### config.mk
export PLATFORM = ihp-sg13g2
export DESIGN_NAME = lsu_ctrl
export DESIGN_NICKNAME = d
export VERILOG_FILES = /design/src/rtl/lsu_ctrl_pkg.sv /design/src/rtl/lsu_align.sv /design/src/rtl/lsu_ctrl.sv
export SDC_FILE = /design/constraint.sdc
export NUM_CORES = 1
export LEC_CHECK = 0
export BUFFER_PORTS_ARGS = -buffer_cell sg13g2_buf_2
export CAP_MARGIN = 20
export CORE_MARGIN = 24
export CORE_UTILIZATION = 54
export CTS_BUF_LIST = sg13g2_buf_8 sg13g2_buf_16
export DETAILED_ROUTE_END_ITERATION = 8
export GPL_ROUTABILITY_DRIVEN = 0
export PLACE_DENSITY_LB_ADDON = 0.08
export SKIP_CTS_REPAIR_TIMING = 1
export SLEW_MARGIN = 30
export SYNTH_ARGS = -nofsm -noshare
export SYNTH_HDL_FRONTEND = slang
export SYNTH_SLANG_ARGS = --single-unit
### constraint.sdc
create_clock -name clk -period 1.76 [get_ports clk]
set_clock_uncertainty 0.2 [all_clocks]
set_input_delay 0 -clock clk [delete_from_list [all_inputs] [get_ports clk]]
set_output_delay 0 -clock clk [all_outputs]
set_load 0.05 [all_outputs]
### src/rtl/lsu_ctrl_pkg.sv
// lsu_ctrl_pkg
//   Shared LSU definitions. The op encodings are the funct3 values that the
//   execute stage also uses for its lsu_op decode. lsu_req_err() is the single
//   place that decides whether an incoming request is rejected (bad op or
//   misaligned address).
package lsu_ctrl_pkg;

   // Load ops (req_store = 0)
   localparam logic [2:0] LSU_LB  = 3'd0;
   localparam logic [2:0] LSU_LH  = 3'd1;
   localparam logic [2:0] LSU_LW  = 3'd2;
   localparam logic [2:0] LSU_LBU = 3'd4;
   localparam logic [2:0] LSU_LHU = 3'd5;

   // Store ops (req_store = 1)
   localparam logic [2:0] LSU_SB  = 3'd0;
   localparam logic [2:0] LSU_SH  = 3'd1;
   localparam logic [2:0] LSU_SW  = 3'd2;

   // op[1:0] is the access size for every valid op: 0 byte, 1 half, 2 word.
   function automatic logic lsu_req_err(input logic       store,
                                        input logic [2:0] op,
                                        input logic [1:0] lane);
      logic bad_op;
      logic misaligned;
      if (store) bad_op = (op > LSU_SW);
      else       bad_op = (op == 3'd3) || (op > LSU_LHU);
      misaligned = ((op[1:0] == 2'b01) && lane[0]) ||
                   ((op[1:0] == 2'b10) && (lane != 2'b00));
      return bad_op || misaligned;
   endfunction

endpackage

### src/rtl/lsu_align.sv
// lsu_align
//   Purely combinational byte/half lane logic for the LSU.
//   i_op    : LSU op (load or store encoding, see lsu_ctrl_pkg)
//   i_lane  : byte address bits [1:0]
//   i_word  : word read from RAM
//   i_wdata : right-aligned store data
//   o_load  : extracted and sign/zero-extended load result
//   o_merge : i_word with the addressed byte/half replaced by store data
//             (for SW this is simply i_wdata)
module lsu_align
   import lsu_ctrl_pkg::*;
(
   input  logic [2:0]  i_op,
   input  logic [1:0]  i_lane,
   input  logic [31:0] i_word,
   input  logic [31:0] i_wdata,
   output logic [31:0] o_load,
   output logic [31:0] o_merge
);

   logic [7:0]  w_byte;
   logic [15:0] w_half;

   always_comb begin
      w_byte = i_word[{i_lane, 3'b000} +: 8];
      w_half = i_lane[1] ? i_word[31:16] : i_word[15:0];

      case (i_op)
         LSU_LB:  o_load = {{24{w_byte[7]}}, w_byte};
         LSU_LBU: o_load = {24'h0, w_byte};
         LSU_LH:  o_load = {{16{w_half[15]}}, w_half};
         LSU_LHU: o_load = {16'h0, w_half};
         LSU_LW:  o_load = i_word;
         default: o_load = 32'h0;
      endcase

      o_merge = i_word;
      case (i_op)
         LSU_SB:  o_merge[{i_lane, 3'b000} +: 8] = i_wdata[7:0];
         LSU_SH:  begin
            if (i_lane[1]) o_merge[31:16] = i_wdata[15:0];
            else           o_merge[15:0]  = i_wdata[15:0];
         end
         default: o_merge = i_wdata;
      endcase
   end

endmodule

### src/rtl/lsu_ctrl.sv
// lsu_ctrl
//   Load/store unit between execute and a single-port word RAM (registered
//   read, 1-cycle latency, no byte enables). Sub-word stores are done by
//   read-modify-write.
//   clk, rst          : clock, synchronous active-high reset
//   req_*             : request from execute (valid/ready)
//   resp_valid/err    : one-cycle completion pulse, err qualifies it
//   resp_rdata        : extended load data, 0 unless a successful load
//   ram_addr/wren/wdata, ram_rdata : RAM port
//   dbg_state         : current FSM state, for observation only
//
// Handshake: a request transfers on a rising edge where req_valid and
//   req_ready are both high. req_ready is high only in IDLE, so the request
//   fields need only be valid in that cycle; anything presented while busy is
//   ignored. There is no response backpressure: resp_valid is a single-cycle
//   pulse that the consumer must take.
module lsu_ctrl
   import lsu_ctrl_pkg::*;
#(
   parameter int ADDR_W = 7
) (
   input  logic              clk,
   input  logic              rst,
   input  logic              req_valid,
   output logic              req_ready,
   input  logic              req_store,
   input  logic [2:0]        req_op,
   input  logic [31:0]       req_addr,
   input  logic [31:0]       req_wdata,
   output logic              resp_valid,
   output logic              resp_err,
   output logic [31:0]       resp_rdata,
   output logic [ADDR_W-1:0] ram_addr,
   output logic              ram_wren,
   output logic [31:0]       ram_wdata,
   input  logic [31:0]       ram_rdata,
   output logic [2:0]        dbg_state
);

   typedef enum logic [2:0] {
      S_IDLE, S_RD, S_WR, S_MERGE, S_RESP, S_ERR
   } state_t;

   state_t            r_state;
   logic              r_store;
   logic [2:0]        r_op;
   logic [1:0]        r_lane;
   logic [31:0]       r_wdata;
   logic [ADDR_W-1:0] r_ram_addr;
   logic              r_ready;
   logic              r_resp_valid;
   logic              r_resp_err;
   logic              r_wren;

   logic              w_accept;
   logic [31:0]       w_load_word;
   logic [31:0]       w_merge_word;
   // Address bits above the RAM window are deliberately ignored (aliasing).
   logic              w_unused;

   assign w_accept = req_valid && r_ready;
   assign w_unused = &{1'b0, req_addr[31:ADDR_W+2]};

   always_ff @(posedge clk) begin
      if (rst) begin
         r_state      <= S_IDLE;
         r_store      <= 1'b0;
         r_op         <= 3'd0;
         r_lane       <= 2'd0;
         r_wdata      <= 32'h0;
         r_ram_addr   <= '0;
         r_ready      <= 1'b1;
         r_resp_valid <= 1'b0;
         r_resp_err   <= 1'b0;
         r_wren       <= 1'b0;
      end else begin
         r_resp_valid <= 1'b0;
         r_resp_err   <= 1'b0;
         r_wren       <= 1'b0;
         case (r_state)
            S_IDLE: begin
               if (w_accept) begin
                  r_store    <= req_store;
                  r_op       <= req_op;
                  r_lane     <= req_addr[1:0];
                  r_wdata    <= req_wdata;
                  r_ram_addr <= req_addr[ADDR_W+1:2];
                  r_ready    <= 1'b0;
                  if (lsu_req_err(req_store, req_op, req_addr[1:0])) begin
                     r_state      <= S_ERR;
                     r_resp_valid <= 1'b1;
                     r_resp_err   <= 1'b1;
                  end else if (req_store && (req_op == LSU_SW)) begin
                     r_state <= S_WR;
                     r_wren  <= 1'b1;
                  end else begin
                     // Loads and sub-word stores both need the old word first.
                     r_state <= S_RD;
                  end
               end
            end
            S_RD: begin
               if (r_store) begin
                  r_state <= S_MERGE;
                  r_wren  <= 1'b1;
               end else begin
                  r_state      <= S_RESP;
                  r_resp_valid <= 1'b1;
               end
            end
            S_WR, S_MERGE: begin
               r_state      <= S_RESP;
               r_resp_valid <= 1'b1;
            end
            default: begin
               r_state <= S_IDLE;
               r_ready <= 1'b1;
            end
         endcase
      end
   end

   lsu_align u_align (
      .i_op    (r_op),
      .i_lane  (r_lane),
      .i_word  (ram_rdata),
      .i_wdata (r_wdata),
      .o_load  (w_load_word),
      .o_merge (w_merge_word)
   );

   assign req_ready  = r_ready;
   assign resp_valid = r_resp_valid;
   assign resp_err   = r_resp_err;
   assign ram_addr   = r_ram_addr;
   assign dbg_state  = r_state;
   // Reset kills a write in the same cycle, so an interrupted RMW leaves the
   // RAM untouched.
   assign ram_wren   = r_wren && !rst;

   // RAM read data only arrives in RESP/MERGE, so these paths are
   // combinational from ram_rdata.
   assign resp_rdata = ((r_state == S_RESP) && !r_store) ? w_load_word : 32'h0;
   assign ram_wdata  = (r_state == S_MERGE) ? w_merge_word :
                       (r_state == S_WR)    ? r_wdata      : 32'h0;

endmodule

# ---- Word level (Yosys, flattened, before mapping)
# Index checks and enable logic that the tools add are counted.
dict set report op_classes {
  shift 3
  n_eq_ne 13
  n_mux 29
  reduce_logical 19
  order_cmp 2
  bitwise_logic 2
  div 0
  n_addsub 1
  multipliers 0
}
# op count
set op_table {}
lappend op_table {{one-hot mux 32 bit (5 select lines)} 1}
lappend op_table {{two-way mux 32 bit} 3}
lappend op_table {{one-hot mux 32 bit (2 select lines)} 1}
lappend op_table {{two-way mux 16 bit} 3}
lappend op_table {{bitwise mux 32 bit} 1}
lappend op_table {{variable shift 8 x 7 -> 32 bit (first input constant)} 1}
lappend op_table {{variable part select 32 x 6 -> 8 bit} 1}
lappend op_table {{variable part select 8 x 7 -> 32 bit} 1}
lappend op_table {{== test 3 x 2 -> 1 bit (second input constant)} 5}
lappend op_table {{two-way mux 1 bit} 12}
lappend op_table {{== test 3 bit (second input constant)} 3}
lappend op_table {{two-way mux 3 bit} 3}
lappend op_table {{one-hot mux 3 bit (3 select lines)} 1}
lappend op_table {{negation 5 -> 7 bit} 1}
lappend op_table {{== test 3 x 1 -> 1 bit (second input constant)} 2}
lappend op_table {{logical AND 1 bit} 6}
lappend op_table {{zero test 3 bit} 2}
lappend op_table {{one-hot mux 1 bit (2 select lines)} 2}
lappend op_table {{AND reduction 2 bit} 2}
lappend op_table {{OR reduction 2 bit} 2}
lappend op_table {{> comparator 3 x 2 -> 1 bit (second input constant)} 1}
lappend op_table {{> comparator 3 bit (second input constant)} 1}
lappend op_table {{logical OR 1 bit} 3}
lappend op_table {{one-hot mux 1 bit (3 select lines)} 1}
lappend op_table {{other kinds (8)} 10}
dict set report totals {
  n_memories 0
  ram_bits 0
  inputBits 103
  latchBits 0
  rom_bits 0
  regBits 52
}

# ---- Longest topological paths before layout
dict set report logic_depth {
  word_depth 10
  ltp_mapped 8
}

# ---- Hierarchy
# A second synthesis with hierarchy kept.
dict set report unflattened {
  hier_cells 558
  hier_area_um2 7513.1
}
# mod seq_area_each_um2 n_inst area_per_inst_um2 cells_each
set modules_own_cells {}
lappend modules_own_cells {lsu_ctrl 2547.4 1 5140.8 341}
lappend modules_own_cells {lsu_align 0.0 1 2372.3 217}

# ---- Worst setup path after synthesis
# No wires, ideal clock.
dict set report synth_path {
  kind {register -> output}
  start {register r_state[1], in the netlist dbg_state[1]}
  end {output port ram_wdata[14]}
  path_slack_ns 0.255
  stages_incl_launch_ff 6
  required_time_ns 1.560
  arrival_ns 1.305
  cell_sequence {dfrbpq_1 > buf_4 > nand3b_1 > buf_2 > buf_1 > o21ai_1}
}
dict set report synth_between {
  elab_chain_len 3
}
# item line_no
set synth_lines {}
lappend synth_lines {{start, declared} lsu_ctrl.sv:44} ;# state_t r_state;
lappend synth_lines {{start signal, assigned} lsu_ctrl.sv:66} ;# r_state <= S_IDLE;
lappend synth_lines {{start signal, assigned} lsu_ctrl.sv:90} ;# r_state <= S_ERR;
lappend synth_lines {{start signal, assigned} lsu_ctrl.sv:94} ;# r_state <= S_WR;
lappend synth_lines {{== test 3 x 2 -> 1 bit} lsu_ctrl.sv:145} ;# (r_state == S_WR) ? r_wdata : 32'h0;
lappend synth_lines {{two-way mux 32 bit} lsu_ctrl.sv:145}
lappend synth_lines {{two-way mux 32 bit (*)} lsu_ctrl.sv:144} ;# assign ram_wdata = (r_state == S_MERGE) ? w_merge_word :
lappend synth_lines {{end, declared} lsu_ctrl.sv:35} ;# output logic [31:0] ram_wdata,
# Every way passes the cells marked *; elsewhere a longest branch is shown, timed or not.

# ---- Worst setup path after layout
dict set report layout_path {
  start {register r_op[0]}
  end {output port ram_wdata[26]}
}
dict set report layout_between {
  elab_chain_len 3
}
# item line_no
set layout_lines {}
lappend layout_lines {{start, declared} lsu_ctrl.sv:46} ;# logic [2:0] r_op;
lappend layout_lines {{start signal, assigned} lsu_ctrl.sv:84} ;# r_op <= req_op;
lappend layout_lines {{== test 3 x 1 -> 1 bit or zero test 3 bit (tied branches)} lsu_align.sv:38} ;# case (i_op)
lappend layout_lines {{one-hot mux 32 bit (2 select lines) (*)} lsu_align.sv:38}
lappend layout_lines {{two-way mux 32 bit (*)} lsu_ctrl.sv:144}
# Marked as above.

==> results.cfg <==
[yosys]
yosysTopAreaCell = dfrbpq_1
syn_avg_cell_area_um2 = 13.7
synth-simple-area-share = 0.257
synth_compound_area_frac = 0.239
ys_warn_count = 1
synth_mux_area_frac = 0.0528
ys_types = 32
synth_comb_area_leader = simple AND/OR/NAND/NOR gates
yosysMostFrequentCell = nand2_1
synth.ff_latch_count = 52
synth-seq-area-share = 0.370
ys_top_cells_by_area = dfrbpq_1 37%, nand2_1 14%, a21oi_1 10%
ys_top_cells_by_count = 134 x nand2_1, 79 x a21oi_1, 52 x dfrbpq_1
synthesis.area_um2 = 6880
ys.flop_type = dfrbpq_1
synth_cells = 502
synth_top_area_frac = 0.370
synth_xor_area_frac = 0

[floorplanning]
nWellTaps = 0
core-area_um2 = 12400
fp.dieH_um = 161
dieWidth_um = 161
die_area_um2 = 25900
fp-row-count = 29
io_pins = 181
initial_utilization = 0.556

[global_route]
antenna_found_initial = 0
grt-ovfl-total = 0
grt_pass1_vias = 4318
grt_max_degree = 9
grt_first_pass_wirelength_mm = 29.7
grt.total_usage = 0.101

[cells_and_area]
num_antenna_cells = 0
drive_gt1_frac = 0.251
area_growth_pct = 38.4
fin_nets = 873
fin_util = 0.770
final_cell_area_um2 = 9520

[power_and_ir_drop]
p_sw_frac = 0.273
power.switching_uw = 922
leakagePower_uw = 0.239
total_power_uw = 3380
p_int_uw = 2450
clockPowerShare = 0.203
pwr-share-seq = 0.531
power.share.combinational = 0.266
irDropWorstVdd_uv = 7230
power_density_nw_per_um2 = 355

[setup_path]
crit_arrival_ns = 1.45
path_buf_inv = 2
cp_cell_sequence = buf_1, nand2b_1, nor3_1, a22oi_1, nand2_1, buf_2
cp.depth = 6
slowest_stage = nor3_1
cpLargestDelayFamily = simple AND/OR/NAND/NOR gates
cpPeakStageDelay_ns = 0.31
critical_path_class = reg2out
reg2reg_depth = 6
end_kind = primary output
cp.required_ns = 1.56
worstPathMaxFanout = 8
startpoint_type = flip-flop

[sta]
finalSetupViolCount = 0
period_share = 0.939
drv_fanout = 0
max_freq_mhz = 605
finalSetupTns_ns = 0
maxSlewViolCount = 0
tightest_slew_ns = 0.357
period_needed_ns = 1.65
finalHoldViolCount = 0
timing.slew.headroom = 0.857

[placement]
placed_area_um2 = 8510
hpwl_mm = 16.8
io_buffers = 157

[clock_tree]
clkLatencyLatePin_ns = 0.17
clock-root-buffer = buf_8
cts_buffers = 9
htreeDepth = 3
tritoncts_num_sinks = 52
clk_pin_slew_worst_paths_ns = 0.03
tritoncts = done
clockBufferDepth = 2

[job]
maxCapViolCount = 0

[detailed_routing]
dr.max_layer_used = Metal5
vias = 4591
wirelength_mm = 21.0
dr_wl_metal3_mm = 8.74
drt-initial-drc-count = 288
route.metal4.wl_mm = 1.09
vias_per_cell = 5.95
firstDrtPassIters = 4
metal2_length_mm = 11.2
ant_nets = 0
route.detailed.drc = 0
wl_per_cell_um = 27.2

[hold_path]
hp-class = in2out
hold_path_depth = 4

[run_status]
status = finished clean
-- worst paths after layout --
path | start | end | slack [ns]
worst max-delay path | r_op[0]$_SDFFE_PP0P_ | ram_wdata[26] | 0.11
worst min-delay path | ram_rdata[0] | ram_wdata[0] | 0.09
worst min register to register | r_wdata[26]$_SDFFE_PP0P_ | r_wdata[26]$_SDFFE_PP0P_ | 0.10
worst max register to register | dbg_state[2]$_SDFFE_PP0P_ | r_wdata[22]$_SDFFE_PP0P_ | 0.34
-- cells in the final DEF, fill, tap and decap left out, drive strengths merged, types with 2 or more instances in the layout --
cell / count
or2: 6
nor2b: 4
nand4: 2
a21oi: 92
nand3: 21
mux2: 20
tiehi: 52
nand2b: 13
dlygate4sd3: 47
buf: 215
and2: 3
or3: 2
nor4: 4
a22oi: 43
o21ai: 28
and3: 3
nor3: 7
inv: 9
nand2: 134
nor2: 12
dfrbpq: 52
-- registers in the layout, indices dropped and copies added, names as in the netlist --
name	cells
resp_err	1
resp_valid	1
r_op	3
r_lane	2
req_ready	1
ram_addr	7
r_wren	1
r_wdata	32
dbg_state	3
r_store	1
-- worst min-delay path: cells and delay by family --
family / cells / cell delay [ns]
AOI/OAI and AO/OA: 1 / 0.05
buffers and inverters: 2 / 0.20
and+or+nand+nor: 1 / 0.04
-- cell families (layout without fill, tap and decap cells) --
group           count (synthesis)  count (layout)
flops                          52              52
compound gates                164             164
buf+inv                        52             271
other cells                     1              52
mux                            20              20
simple gates                  213             213
-- stage by stage --
stage | setup slack (ns) | instances | hold slack [ns]
after floorplan | 0.255 | 553 | -0.0942
after global placement | 0.317 | 711 | -0.0294
after detailed placement | 0.275 | 711 | -0.0267
after CTS | 0.0725 | 724 | -0.221
after global routing | -0.000854 | 772 | 0.106
final | 0.108 | 772 | 0.0935
-- per-layer routing --
layer	global-route usage	up-vias
Metal1	-	2283
Metal2	0.260	2088
Metal3	0.155	218
Metal4	0.00192	2
Metal5	0	-
-- area by class of cell --
class	count	area (um2)
clock buffer	9	212
clock inverter	4	21.8
fill	582	2840
inverter	5	27.2
multi-input combinational	397	3770
sequential	52	2550
tie	52	377
timing repair buffer	253	2560
-- power groups by stage --
| stage | clock network (uW) | logic (uW) | registers, uW |
|---|---|---|---|
| floorplan | 0 | 570 | 1830 |
| detailed placement | 0 | 812 | 1810 |
| global placement | 0 | 790 | 1810 |
| CTS | 695 | 815 | 1790 |
| finish | 685 | 897 | 1790 |
| global route | 737 | 971 | 1800 |
Note: power is estimated with default switching activity, not from simulation.
